===== src/rtl/bits_decider_if.sv =====
// Correlation-in / framed-bits-out bundle for bits_decider.
// The design drives the slave side; the upstream/test side drives the master side.
interface bits_decider_if #(
    parameter int LENGTH    = 64,
    parameter int SYM_WIDTH = 8,
    parameter int MAX_BITS  = 1023
);
    localparam int CORR_WIDTH = $clog2(LENGTH + 1);
    localparam int CNT_WIDTH  = $clog2(MAX_BITS + 1);

    logic [4*CORR_WIDTH-1:0] corr_dat;
    logic                    corr_vld;
    logic                    arm;
    logic [CORR_WIDTH-1:0]   cfg_threshold;
    logic [SYM_WIDTH-1:0]    cfg_peak_window;
    logic [SYM_WIDTH-1:0]    cfg_symbol_len;
    logic [CORR_WIDTH-1:0]   cfg_margin;
    logic [CNT_WIDTH-1:0]    cfg_max_bits;
    logic [SYM_WIDTH-1:0]    cfg_timeout;
    logic                    out_bit;
    logic                    out_vld;
    logic                    frame_start;
    logic                    frame_done;
    logic                    frame_err;
    logic [CNT_WIDTH-1:0]    bit_count;
    logic                    busy;

    modport master (
        output corr_dat, corr_vld, arm, cfg_threshold, cfg_peak_window,
               cfg_symbol_len, cfg_margin, cfg_max_bits, cfg_timeout,
        input  out_bit, out_vld, frame_start, frame_done, frame_err,
               bit_count, busy
    );

    modport slave (
        input  corr_dat, corr_vld, arm, cfg_threshold, cfg_peak_window,
               cfg_symbol_len, cfg_margin, cfg_max_bits, cfg_timeout,
        output out_bit, out_vld, frame_start, frame_done, frame_err,
               bit_count, busy
    );
endinterface


===== src/rtl/bits_decider.sv =====
// Preamble peak lock and per-symbol bit slicer downstream of the bits correlator.
// Emits registered bits with frame start/done/error strobes.
module bits_decider #(
    parameter int LENGTH    = 64,
    parameter int SYM_WIDTH = 8,
    parameter int MAX_BITS  = 1023
) (
    input logic          clk,
    input logic          rst,
    bits_decider_if.slave bus
);
    localparam int CORR_WIDTH = $clog2(LENGTH + 1);
    localparam int CNT_WIDTH  = $clog2(MAX_BITS + 1);
    localparam int TMR_WIDTH  = SYM_WIDTH + 8;

    typedef enum logic [1:0] {S_IDLE, S_SEARCH, S_PEAK, S_DATA} state_t;

    state_t                r_state, w_state_nx;
    logic [CORR_WIDTH-1:0] r_peak, w_peak_nx;
    logic [SYM_WIDTH-1:0]  r_age, w_age_nx;
    logic [SYM_WIDTH-1:0]  r_sym, w_sym_nx;
    logic [TMR_WIDTH-1:0]  r_timer, w_timer_nx;
    logic [CNT_WIDTH-1:0]  r_bit_count, w_bit_count_nx;

    logic                  r_out_bit, w_out_bit_nx;
    logic                  r_out_vld, w_out_vld_nx;
    logic                  r_frame_start, w_frame_start_nx;
    logic                  r_frame_done, w_frame_done_nx;
    logic                  r_frame_err, w_frame_err_nx;
    logic                  w_cap;

    logic [CORR_WIDTH-1:0] r_thr;
    logic [SYM_WIDTH-1:0]  r_pw;
    logic [SYM_WIDTH-1:0]  r_sl;
    logic [CORR_WIDTH-1:0] r_margin;
    logic [CNT_WIDTH-1:0]  r_maxb;
    logic [SYM_WIDTH-1:0]  r_tmo;

    logic [CORR_WIDTH-1:0] w_matches;
    logic [CORR_WIDTH-1:0] w_mism;
    logic [CORR_WIDTH:0]   w_diff;
    logic                  w_weak;
    logic [SYM_WIDTH-1:0]  w_sl_m1;
    logic [SYM_WIDTH-1:0]  w_lock_age;
    logic [TMR_WIDTH-1:0]  w_timer_inc;
    logic [CNT_WIDTH-1:0]  w_cnt_inc;
    logic                  w_unused;

    assign w_matches = bus.corr_dat[CORR_WIDTH +: CORR_WIDTH];
    assign w_mism    = bus.corr_dat[2*CORR_WIDTH +: CORR_WIDTH];
    assign w_unused  = ^{bus.corr_dat[CORR_WIDTH-1:0], bus.corr_dat[3*CORR_WIDTH +: CORR_WIDTH]};

    assign w_diff      = (w_matches >= w_mism) ? ({1'b0, w_matches} - {1'b0, w_mism})
                                               : ({1'b0, w_mism} - {1'b0, w_matches});
    assign w_weak      = w_diff < {1'b0, r_margin};
    assign w_sl_m1     = r_sl - SYM_WIDTH'(1);
    assign w_lock_age  = (r_pw < w_sl_m1) ? r_pw : w_sl_m1;
    assign w_timer_inc = r_timer + TMR_WIDTH'(1);
    assign w_cnt_inc   = r_bit_count + CNT_WIDTH'(1);

    always_comb begin
        w_state_nx       = r_state;
        w_peak_nx        = r_peak;
        w_age_nx         = r_age;
        w_sym_nx         = r_sym;
        w_timer_nx       = r_timer;
        w_bit_count_nx   = r_bit_count;
        w_out_bit_nx     = 1'b0;
        w_out_vld_nx     = 1'b0;
        w_frame_start_nx = 1'b0;
        w_frame_done_nx  = 1'b0;
        w_frame_err_nx   = 1'b0;
        w_cap            = 1'b0;

        case (r_state)
            S_IDLE: begin
                // frame_done is high on the first IDLE cycle; an arm there is dropped
                if (bus.arm && !r_frame_done) begin
                    w_state_nx     = S_SEARCH;
                    w_bit_count_nx = '0;
                    w_timer_nx     = '0;
                    w_cap          = 1'b1;
                end
            end
            S_SEARCH: begin
                if (bus.corr_vld) begin
                    if (w_matches >= r_thr) begin
                        w_state_nx = S_PEAK;
                        w_peak_nx  = w_matches;
                        w_age_nx   = '0;
                    end else begin
                        w_timer_nx = w_timer_inc;
                        if (r_tmo != '0 && w_timer_inc == {r_tmo, 8'h00}) begin
                            w_frame_done_nx = 1'b1;
                            w_frame_err_nx  = 1'b1;
                            w_state_nx      = S_IDLE;
                        end
                    end
                end
            end
            S_PEAK: begin
                if (bus.corr_vld) begin
                    if (w_matches > r_peak) begin
                        w_peak_nx = w_matches;
                        w_age_nx  = '0;
                    end else begin
                        w_age_nx = r_age + SYM_WIDTH'(1);
                    end
                    // Preloading the symbol counter with the age aligns decisions to the peak sample
                    if (w_age_nx == w_lock_age) begin
                        w_frame_start_nx = 1'b1;
                        w_state_nx       = S_DATA;
                        w_sym_nx         = w_age_nx;
                    end
                end
            end
            S_DATA: begin
                if (bus.corr_vld) begin
                    if (r_sym == w_sl_m1) begin
                        w_sym_nx = '0;
                        if (w_weak) begin
                            w_frame_done_nx = 1'b1;
                            w_frame_err_nx  = (r_bit_count == '0);
                            w_state_nx      = S_IDLE;
                        end else begin
                            w_out_vld_nx   = 1'b1;
                            w_out_bit_nx   = (w_matches > w_mism);
                            w_bit_count_nx = w_cnt_inc;
                            if (w_cnt_inc == r_maxb) begin
                                w_frame_done_nx = 1'b1;
                                w_state_nx      = S_IDLE;
                            end
                        end
                    end else begin
                        w_sym_nx = r_sym + SYM_WIDTH'(1);
                    end
                end
            end
            default: w_state_nx = S_IDLE;
        endcase
    end

    always_ff @(posedge clk) begin
        if (rst) begin
            r_state       <= S_IDLE;
            r_peak        <= '0;
            r_age         <= '0;
            r_sym         <= '0;
            r_timer       <= '0;
            r_bit_count   <= '0;
            r_out_bit     <= 1'b0;
            r_out_vld     <= 1'b0;
            r_frame_start <= 1'b0;
            r_frame_done  <= 1'b0;
            r_frame_err   <= 1'b0;
            r_thr         <= '0;
            r_pw          <= '0;
            r_sl          <= '0;
            r_margin      <= '0;
            r_maxb        <= '0;
            r_tmo         <= '0;
        end else begin
            r_state       <= w_state_nx;
            r_peak        <= w_peak_nx;
            r_age         <= w_age_nx;
            r_sym         <= w_sym_nx;
            r_timer       <= w_timer_nx;
            r_bit_count   <= w_bit_count_nx;
            r_out_bit     <= w_out_bit_nx;
            r_out_vld     <= w_out_vld_nx;
            r_frame_start <= w_frame_start_nx;
            r_frame_done  <= w_frame_done_nx;
            r_frame_err   <= w_frame_err_nx;
            if (w_cap) begin
                r_thr    <= bus.cfg_threshold;
                r_pw     <= bus.cfg_peak_window;
                r_sl     <= bus.cfg_symbol_len;
                r_margin <= bus.cfg_margin;
                r_maxb   <= (bus.cfg_max_bits == '0) ? CNT_WIDTH'(MAX_BITS) : bus.cfg_max_bits;
                r_tmo    <= bus.cfg_timeout;
            end
        end
    end

    assign bus.out_bit     = r_out_bit;
    assign bus.out_vld     = r_out_vld;
    assign bus.frame_start = r_frame_start;
    assign bus.frame_done  = r_frame_done;
    assign bus.frame_err   = r_frame_err;
    assign bus.bit_count   = r_bit_count;
    assign bus.busy        = (r_state != S_IDLE);
endmodule

===== src/flat_wrapper.sv =====
// flat-port wrapper written by rule: the top's interface ports become plain ports
module bits_decider_flat 
#(
    parameter int LENGTH    = 64,
    parameter int SYM_WIDTH = 8,
    parameter int MAX_BITS  = 1023
)
  (clk, rst, bus_corr_dat, bus_corr_vld, bus_arm, bus_cfg_threshold, bus_cfg_peak_window, bus_cfg_symbol_len, bus_cfg_margin, bus_cfg_max_bits, bus_cfg_timeout, bus_out_bit, bus_out_vld, bus_frame_start, bus_frame_done, bus_frame_err, bus_bit_count, bus_busy);
  bits_decider_if #(.LENGTH(LENGTH), .SYM_WIDTH(SYM_WIDTH), .MAX_BITS(MAX_BITS)) bus_i ();
  input logic clk;
  input logic rst;
  input wire logic [$bits(bus_i.corr_dat)-1:0] bus_corr_dat;
  input wire logic [$bits(bus_i.corr_vld)-1:0] bus_corr_vld;
  input wire logic [$bits(bus_i.arm)-1:0] bus_arm;
  input wire logic [$bits(bus_i.cfg_threshold)-1:0] bus_cfg_threshold;
  input wire logic [$bits(bus_i.cfg_peak_window)-1:0] bus_cfg_peak_window;
  input wire logic [$bits(bus_i.cfg_symbol_len)-1:0] bus_cfg_symbol_len;
  input wire logic [$bits(bus_i.cfg_margin)-1:0] bus_cfg_margin;
  input wire logic [$bits(bus_i.cfg_max_bits)-1:0] bus_cfg_max_bits;
  input wire logic [$bits(bus_i.cfg_timeout)-1:0] bus_cfg_timeout;
  output wire logic [$bits(bus_i.out_bit)-1:0] bus_out_bit;
  output wire logic [$bits(bus_i.out_vld)-1:0] bus_out_vld;
  output wire logic [$bits(bus_i.frame_start)-1:0] bus_frame_start;
  output wire logic [$bits(bus_i.frame_done)-1:0] bus_frame_done;
  output wire logic [$bits(bus_i.frame_err)-1:0] bus_frame_err;
  output wire logic [$bits(bus_i.bit_count)-1:0] bus_bit_count;
  output wire logic [$bits(bus_i.busy)-1:0] bus_busy;
  assign bus_i.corr_dat = bus_corr_dat;
  assign bus_i.corr_vld = bus_corr_vld;
  assign bus_i.arm = bus_arm;
  assign bus_i.cfg_threshold = bus_cfg_threshold;
  assign bus_i.cfg_peak_window = bus_cfg_peak_window;
  assign bus_i.cfg_symbol_len = bus_cfg_symbol_len;
  assign bus_i.cfg_margin = bus_cfg_margin;
  assign bus_i.cfg_max_bits = bus_cfg_max_bits;
  assign bus_i.cfg_timeout = bus_cfg_timeout;
  assign bus_out_bit = bus_i.out_bit;
  assign bus_out_vld = bus_i.out_vld;
  assign bus_frame_start = bus_i.frame_start;
  assign bus_frame_done = bus_i.frame_done;
  assign bus_frame_err = bus_i.frame_err;
  assign bus_bit_count = bus_i.bit_count;
  assign bus_busy = bus_i.busy;
  bits_decider #(.LENGTH(LENGTH), .SYM_WIDTH(SYM_WIDTH), .MAX_BITS(MAX_BITS)) u_core (.clk(clk), .rst(rst), .bus(bus_i));
endmodule

===== config.mk =====
export PLATFORM = asap7
export DESIGN_NAME = bits_decider_flat
export DESIGN_NICKNAME = d
export VERILOG_FILES = /design/src/rtl/bits_decider_if.sv /design/src/rtl/bits_decider.sv /design/src/flat_wrapper.sv
export SDC_FILE = /design/constraint.sdc
export NUM_CORES = 1
export LEC_CHECK = 0
export ABC_AREA = 1
export BUFFER_PORTS_ARGS = -buffer_cell BUFx3_ASAP7_75t_R
export CAP_MARGIN = 25
export CORE_MARGIN = 1
export CORE_UTILIZATION = 65
export CORNER = TC
export CTS_CLUSTER_DIAMETER = 10
export CTS_CLUSTER_SIZE = 8
export DETAILED_ROUTE_END_ITERATION = 10
export GPL_ROUTABILITY_DRIVEN = 0
export PLACE_DENSITY = 0.88
export SYNTH_ARGS = -nofsm -noshare
export SYNTH_HDL_FRONTEND = slang
export SYNTH_SLANG_ARGS = --single-unit

===== constraint.sdc =====
# times in ps, capacitances in fF
create_clock -name clk -period 730 [get_ports clk]
set_clock_uncertainty 5 [all_clocks]
set_input_delay 36.5 -clock clk [delete_from_list [all_inputs] [get_ports clk]]
set_output_delay 36.5 -clock clk [all_outputs]
set_load 2 [all_outputs]

== After elaboration in Yosys (flattened, before gate mapping) ==
Index checks and enable logic that the tools add are counted.
W data, S select, Z words.
Storage, ports and cells
  output and inout port bits: 16
  logic and storage cells: 130
  flip-flop bits (word level): 104
Cells by class
  bitwise logic cells: 4
  reductions and logical operators: 21
  $add $sub $neg: 7
  equality and inequality tests: 19
  multiplexer cells: 56
  $lt $le $gt $ge: 6
Operator list (number)
  $mux W8: 12
  $mux W10: 5
  $mux W16: 3
  $pmux W16 S2: 1
  $pmux W8 S2: 2
  $mux W7: 4
  $logic_not A10 Y1: 2
  $mux W2: 10
  $pmux W10 S2: 1
  $add A16 B1 Y16 const B: 1
  $add A8 B1 Y8 const B: 2
  $eq A16 B16 Y1: 1
  $eq A8 B8 Y1: 2
  $sub A7 B7 Y8: 2
  $ge A7 B7 Y1: 2
  $gt A7 B7 Y1: 2
  $mux W1: 14
  $pmux W7 S2: 1
  $reduce_and A4 Y1: 3
  $add A10 B1 Y10 const B: 1
  $eq A10 B10 Y1: 1
  $ne A2 B1 Y1 const B: 5
  $ne A2 B2 Y1 const B: 5
  $reduce_and A5 Y1: 2
  other kinds (18): 29

== Logic depth before layout (Yosys ltp) ==
Gate-level depths: netlist (run 1).
  depth in word-level cells: 8
  mapped depth: 21
  mapped depth without buffers: 20

== Least setup slack after synthesis (run 1) ==
Ideal clock, no wire load.
  path kind: flip-flop to flip-flop
  from: register u_core.r_sl[1]
  to: register u_core.r_sym[0]
  slack: 267.9 ps
  library setup time: 21.6 ps
  stages on the path, launching flop included: 20
  buffers on the path: 2
  arrival time: 435.5 ps
  path through: DFFHQNx1 > NAND2x2 > INVx1 > NAND2x1 > NAND2x1 > OAI21x1 > NOR2x1 > OAI21x1 > NAND2x1 > OAI21x1 > BUFx4f > NOR2x1 > OAI21x1 > NAND3x1 > NOR2x1 > AOI21x1 > BUFx6f > NOR2x2 > NAND2x1 > AOI21x1
On the way
  longest elaborated chain between the ends: 6
  elaborated cells between the ends (all ways): 10
  classes of those cells: add/sub: 1; order compare: 1; eq/ne: 3; mux: 4; reduce/logical: 1
RTL lines
  start: declaration: RTL line bits_decider.sv:34  | logic [SYM_WIDTH-1:0] r_sl;
  start signal: assignment: RTL line bits_decider.sv:177  | r_sl <= bus.cfg_symbol_len;
  $sub A8 B1 Y8 *: RTL line bits_decider.sv:56  | assign w_sl_m1 = r_sl - SYM_WIDTH'(1);
  $lt A8 B8 Y1: RTL line bits_decider.sv:57  | assign w_lock_age = (r_pw < w_sl_m1) ? r_pw : w_sl_m1;
  $mux W8: RTL line bits_decider.sv:57
  $eq A8 B8 Y1: RTL line bits_decider.sv:110  | if (w_age_nx == w_lock_age) begin
  $ne A2 B1 Y1 (no source line)
  $reduce_and A4 Y1 (no source line)
  end signal: assignment: RTL line bits_decider.sv:166  | r_sym <= w_sym_nx;
  end: declaration: RTL line bits_decider.sv:21  | logic [SYM_WIDTH-1:0] r_sym, w_sym_nx;
Every way passes the cells marked *; elsewhere a longest branch is shown, timed or not. The select of a mux whose other input is x is not followed.
A chain may end at the register's enable or synchronous reset.

== Worst setup path in the final report (run 1) ==
  from: register u_core.r_sl[0]
  to: register u_core.r_sym[3]
Same word-level chain as after synthesis.

==> results.md, run 1 <==
- Worst r2r src: u_core.r_sl[0]
- Share of cells above drive strength 1: 32.0%
- Total Nets Final: 1242
- Arrival time at the worst endpoint: 654 ps
- Post-Syn Nets: 1111
- CTS tree: done
- Switching power: 0.356 mW
- Register area: 30.3 µm²
- Core area: 179 µm²
- Maximum VDD drop: 2.63 mV
- Worst-Margin Slew: 272 ps
- Critical path class: flop to flop
- Logic pwr share: 56.2%
- Yosys Warn Count: 1
- Synthesized area per cell: 0.116 µm²
- M3 routed WL: 1180 µm
- Async SR Flop Fraction: 0%
- Worst setup endpoint: u_core.r_sym[3]
- M2 WL: 831 µm
- Setup_tns: 0 ps
- Syn Inst Count: 1031
- Status: completed
- Initial core utilization: 66.8%
- Setup violations, final: 0
- Clock root buffer: BUFx4
- M4 WL: 205 µm
- Most common cell after layout, fill and taps aside: INVx1
- Number of port buffers: 81
- Boundary Pins: 96
- Worst Setup End Kind: flop
- H-Tree Depth: 3
- Post-CTS Resized: 0
- Footprint of the multi-input gates: 78.7 µm²
- Die Ht: 15.5 µm
- Gr usage total: 11.6%
- Ys flop type: DFFHQNx1
- Final min period: 608 ps
- Cell-internal power: 0.430 mW
- Routed via count: 8965
- Area grow syn2layout: 12.1%
- Sw Ratio: 45.3%
- Fin util: 74.8%
- R2R depth: 16
- Ant diodes: 0
- Vias in the first global route: 8368
- Period utilisation layout: 83.3%
- Global route overflow: 0
- Worst endpoint required time: 777 ps
- Slew Limit Fails: 0
- Residual DRC: 0
- Crit start category: flop
- Worst-path fanout max: 21
- Clock Power Share: 13.2%
- Vias per cell: 7.09
- Max_slew headroom: 15.0%
- Drt pass-1 iters: 6
- Die W: 15.5 µm
- Worst Setup SP: u_core.r_sl[0]
- Fmax: 1.64 GHz
- Final hold vios: 0
- Post-Syn Area: 119 µm²
- Row Count: 49
- Worst skew pair latency: 69 ps
- R2R setup slack: 122 ps
- HP Class: input port to flop
- Critical R2R Capture: u_core.r_sym[3]
- Die area: 242 µm²
- ANT nets after route: 0
- DP HPWL: 1690 µm
- Clock slew seen by the registers of the worst setup and hold paths: 33 ps
- Max Cap Viol: 0
- Wire per inst: 1.80 µm
- Most frequent cells in the layout: INVx1, NAND2x1, NOR2x1
- Clock Path Buffers: 2
- Total CTS buffers: 9
- Sequential Power Share: 30.5%
- First-pass GRT wire length: 3790 µm
- TritonCTS Sinks: 104
- RSZ-0062 raised after global routing: no
- Yosys cell types: 38
- Fill cells: 890
- 1st-iter DRT viols: 109
- Leak: 115 nW
- Power per cell area: 5880 mW/mm²
- Routed WL: 2270 µm
- Largest net degree at the start of global routing: 72
- Synth Register Bits: 104
- Register area share after synthesis: 25.4%
-- cell usage after synthesis, types with 4 or more instances --
cell / count / share of area (%)
AND2x2: 40 / 2.9
NOR2x1: 108 / 7.9
DFFHQNx1: 104 / 25
AO21x1: 14 / 1.0
BUFx6f: 4 / 0.49
AOI22x1: 5 / 0.61
XOR2x2: 40 / 5.4
AND3x1: 15 / 1.1
INVx1: 146 / 5.4
NAND3x1: 30 / 4.0
OA211x2: 19 / 1.9
OA21x2: 74 / 6.3
BUFx2: 33 / 2.0
BUFx3: 5 / 0.37
AO22x1: 11 / 1.2
NAND2x1: 131 / 9.6
AND4x1: 5 / 0.43
INVx2: 4 / 0.20
AOI21x1: 81 / 7.9
OR3x1: 24 / 1.8
OAI21x1: 99 / 9.7
NOR3x1: 5 / 0.67
AO32x1: 8 / 0.78
-- worst max-delay path, cell delays in order (launching register included) --
cell and delay, ps:
DFFHQNx1 95, NAND2x2 49, NOR2x2 32, AOI21x1 22, NOR2x1 28, AOI21x1 22
OAI21x1 20, NAND3x1 112, AOI21x1 40, OAI21x1 23, NAND2x1 12, NAND2x1 13
NOR2x1 16, AOI21x1 28, BUFx3 37, OAI21x1 15, AOI21x1 13
-- metal layers --
layer | vias to the layer above | track usage, % | share of wire [%]
M5 | 0 | 2.77 | 2.2
M1 | 3640 | - | -
M2 | 4810 | 25.9 | 37
M7 | - | 0 | 0
M6 | 0 | 0 | 0
M4 | 56 | 2.72 | 9.0
M3 | 459 | 24.8 | 52
-- power by group through the flow --
stage | Sequential (mW) | Clock (mW) | Combinational [mW]
6_report | 0.240 | 0.104 | 0.442
4_1_cts | 0.240 | 0.104 | 0.440
5_1_grt | 0.242 | 0.108 | 0.464
3_3_place_gp | 0.247 | 0 | 0.428
2_1_floorplan | 0.242 | 0 | 0.404
3_5_place_dp | 0.247 | 0 | 0.433
-- what timing repair did --
action / 4_1_cts / 5_1_grt
hold endpoints to repair: 46 / 0
hold buffers: 77 / 0
setup buffers: 0 / 0
-- state kept, by name (all words and copies together), names as in the netlist --
name and count:
u_core.r_age 8, u_core.bus.frame_err 1, u_core.r_pw 8, u_core.bus.frame_done 1
u_core.r_timer 16, u_core.bus.frame_start 1, u_core.r_maxb 10, u_core.r_peak 7
u_core.bus.bit_count 10, u_core.r_tmo 8, u_core.r_state 2, u_core.r_thr 7
u_core.r_margin 7, u_core.bus.out_vld 1, u_core.r_sl 8, u_core.r_sym 8
u_core.bus.out_bit 1
-- how the worst min path moves through the flow --
stage / startpoint / to / slack (ps) / depth (start not counted)
after floorplan: bus_corr_dat[7] / u_core.r_peak[0] / 39 / 2
after global placement: u_core.r_peak[0] / u_core.r_peak[0] / 48 / 1
after global routing: bus_cfg_symbol_len[5] / u_core.r_sl[5] / 2 / 3
final: rst / u_core.r_sym[0] / 4 / 2
after CTS: bus_cfg_symbol_len[5] / u_core.r_sl[5] / 4 / 3
after detailed placement: u_core.r_peak[0] / u_core.r_peak[0] / 48 / 1
-- layout make-up --
type,count,share of cell area (%)
clock buffer,12,1.22
sequential,104,22.7
tap,98,2.14
multi-input combinational,733,58.9
clock inverter,3,0.196
inverter,151,5.03
timing repair buffer,163,9.83
-- logic make-up after synthesis --
kind of cell / count (synthesis) / synth area share [%]
xor gates and xnor gates: 43 / 5.78
and+or+nand+nor: 371 / 29.8
AOI/OAI and AO/OA: 316 / 30.1
buffers and inverters: 194 / 8.58
DFF: 104 / 25.4
adders and majority gates: 3 / 0.330
-- per-stage QoR --
step | hold WS, ps | cell area (µm²) | cells | setup WS (ps) | power [mW]
after floorplan | 38.9 | 119 | 1031 | 268 | 0.646
after global placement | 47.6 | 126 | 1172 | 140 | 0.675
after detailed placement | 47.8 | 126 | 1172 | 135 | 0.680
after CTS | 3.87 | 134 | 1264 | 127 | 0.784
after global routing | 2.41 | 134 | 1264 | 96.0 | 0.814
final | 3.58 | 134 | 1264 | 122 | 0.786
No activity file was read; power rests on OpenSTA's default activity.
==> inputs of run 2 (changes only) <==
--- a/config.mk
+++ b/config.mk
@@ -9,13 +9,13 @@
 export BUFFER_PORTS_ARGS = -buffer_cell BUFx3_ASAP7_75t_R
 export CAP_MARGIN = 25
 export CORE_MARGIN = 1
-export CORE_UTILIZATION = 65
+export CORE_UTILIZATION = 55
 export CORNER = TC
 export CTS_CLUSTER_DIAMETER = 10
 export CTS_CLUSTER_SIZE = 8
 export DETAILED_ROUTE_END_ITERATION = 10
 export GPL_ROUTABILITY_DRIVEN = 0
-export PLACE_DENSITY = 0.88
+export PLACE_DENSITY = 0.8
 export SYNTH_ARGS = -nofsm -noshare
 export SYNTH_HDL_FRONTEND = slang
 export SYNTH_SLANG_ARGS = --single-unit
==> constraint.sdc (replaced) <==
# times in ps, capacitances in fF
create_clock -name clk -period 550 [get_ports clk]
set_clock_uncertainty 5 [all_clocks]
set_input_delay 27.5 -clock clk [delete_from_list [all_inputs] [get_ports clk]]
set_output_delay 27.5 -clock clk [all_outputs]
set_load 2 [all_outputs]
==> results.md, run 2 (synthesis gave the netlist of run 1 again) <==
- Clock Path Buffers: 2 (unchanged)
- Setup violations, final: 0 (unchanged)
- Largest net degree at the start of global routing: 43 (-40%)
- Logic pwr share: 57.0% (+0.8 points)
- Most frequent cells in the layout: INVx1, NAND2x1, BUFx2
- Postcts setup bufs: 0 (unchanged)
- Worst endpoint required time: 610 ps (-167 ps)
- Fmax: 1.91 GHz (+16%)
- Clock Power Share: 12.8% (-0.4 points)
- R2R depth: 20 (+4)
- Sequential Power Share: 30.3% (-0.2 points)
- Worst Hold End: u_core.r_thr[1]
- Cell-internal power: 0.568 mW (+32%)
- Max_slew headroom: 52.8% (+38 points)
- Routed via count: 9017 (+0.58%)
- 1st-iter DRT viols: 115 (+5.5%)
- Drt pass-1 iters: 4 (-2)
- Period utilisation layout: 95.1% (+12 points)
- Power per cell area: 7630 mW/mm² (+30%)
- Vias per cell: 6.87 (-3.1%)
- CTS tree: done
- Most common cell after layout, fill and taps aside: INVx1
- Die W: 16.7 µm (+7.6%)
- Hold path startpoint: bus_cfg_threshold[1]
- Final min period: 523 ps (-84.8 ps)
- Initial core utilization: 55.7% (-11 points)
- Setup_tns: 0 ps (unchanged)
- Global route overflow: 0 (unchanged)
- Ant diodes: 0 (unchanged)
- Maximum VDD drop: 2.99 mV (+14%)
- Share of cells above drive strength 1: 34.2% (+2.2 points)
- ANT nets after route: 0 (unchanged)
- Arrival time at the worst endpoint: 583 ps (-71 ps)
- Crit start category: flop
- Vias in the first global route: 8520 (+1.8%)
- Clock slew seen by the registers of the worst setup and hold paths: 34 ps (about the same)
- Gr usage total: 10.0% (-1.6 points)
- R2R setup slack: 27 ps (-95 ps)
- Total Nets Final: 1279 (+3.0%)
- Placed Cells: 1186 (+1.2%)
- Residual DRC: 0 (unchanged)
- HP Class: input port to flop
- Die Ht: 16.7 µm (+7.6%)
- Worst Setup End Kind: flop
- Total CTS buffers: 9 (unchanged)
- Number of port buffers: 81 (unchanged)
- Wire per inst: 1.73 µm (-3.9%)
- First-pass GRT wire length: 3780 µm (-0.18%)
- Final hold vios: 0 (unchanged)
- Critical path class: flop to flop
- Worst hold path depth: 4 (+2)
- Final Instance Count excl. Fillers: 1312 (+3.8%)
- Max Cap Viol: 0 (unchanged)
- Worst skew pair latency: 70 ps (about the same)
- Status: completed
- Worst-path fanout max: 21 (unchanged)
- RSZ-0062 raised after global routing: no
- Clock root buffer: BUFx4
- Critical R2R Capture: u_core.r_state[0]
- Slew Limit Fails: 0 (unchanged)
- Die area: 280 µm² (+16%)
- Core area: 214 µm² (+20%)
- Area grow syn2layout: 15.1%
- Top reg by flops: u_core.r_timer
- TritonCTS Sinks: 104 (unchanged)
- Routed WL: 2270 µm (-0.22%)
- Boundary Pins: 96 (unchanged)
- H-Tree Depth: 3 (unchanged)
- Max reg flops: 16 (unchanged)
- Switching power: 0.478 mW (+34%)
- DP HPWL: 1680 µm (-0.57%)
- Leak: 118 nW (+2.7%)
- Sw Ratio: 45.7% (+0.37 points)
- Row Count: 54 (+10%)
- Worst-Margin Slew: 151 ps (-121 ps)
- Worst r2r src: u_core.r_sl[1]
-- run 2: what timing repair did --
item                                    4_1_cts  5_1_grt
hold endpoints to repair                     62       12
resized for setup                             0        1
hold buffers                                 98       12
endpoints found under the setup margin        0        1
-- run 2: stage by stage --
step	hold WS, ps	worst slack, ps	area (µm²)	power [mW]	utilization [%]
after floorplan	29.9	87.9	119	0.857	-
after global placement	47.7	40.1	127	0.899	59.3
after detailed placement	48.5	36.7	127	0.905	59.3
after CTS	0.0544	27.7	136	1.04	63.6
after global routing	0.543	2.12	137	1.09	64.1
final	4.76	26.8	137	1.05	64.1
-- run 2: routing by layer --
metal  wire, µm  share of wire, %  vias up  global-route usage [%]
M6            0                 0        0                       0
M2          888                39     4872                    23.1
M1            -                 -     3715                       -
M5           65               2.9        0                    2.65
M4          185               8.2       56                    2.29
M3         1130                50      374                    20.5
M7            0                 0        -                       0
-- run 2: worst max path at each step --
stage | slack (ps) | depth (start not counted) | from | end
2_1_floorplan | 88 | 19 | u_core.r_sl[1] | u_core.r_sym[0]
3_3_place_gp | 40 | 20 | u_core.r_sl[1] | u_core.r_state[0]
3_5_place_dp | 37 | 20 | u_core.r_sl[1] | u_core.r_state[0]
4_1_cts | 28 | 20 | u_core.r_sl[1] | u_core.r_state[0]
5_1_grt | 2 | 20 | u_core.r_sl[1] | u_core.r_state[0]
6_report | 27 | 20 | u_core.r_sl[1] | u_core.r_state[0]
-- run 2: critical path, stage by stage (launching register included) --
cell and delay, ps:
DFFHQNx2 80, NAND2x2 33, INVx1 15, NAND2x1 24, NAND2x1 28, OAI21x1 20
NOR2x1 14, OAI21x1 20, NAND2x1 13, OAI21x1 13, BUFx3 48, NOR2x1 29
OAI21x1 18, NAND2x1 12, NAND2x1 14, NOR2x1 16, AOI21x1 22, BUFx3 36
NOR2x1 20, OAI21x1 15, NOR2x1 14
-- run 2: power groups by stage --
stage                     Sequential, mW  Combinational [mW]  Clock (mW)
after floorplan                    0.321               0.536           0
after global placement             0.326               0.573           0
after detailed placement           0.327               0.578           0
after CTS                          0.316               0.593       0.135
after global routing               0.319               0.626       0.142
final                              0.317               0.596       0.134
-- run 2: final cells by class --
class | instances | area [µm²]
clock buffer | 12 | 1.44
tap | 108 | 3.15
sequential | 104 | 30.3
fill | 1106 | 77.0
clock inverter | 4 | 0.787
multi-input combinational | 733 | 78.7
inverter | 151 | 6.72
timing repair buffer | 200 | 16.1
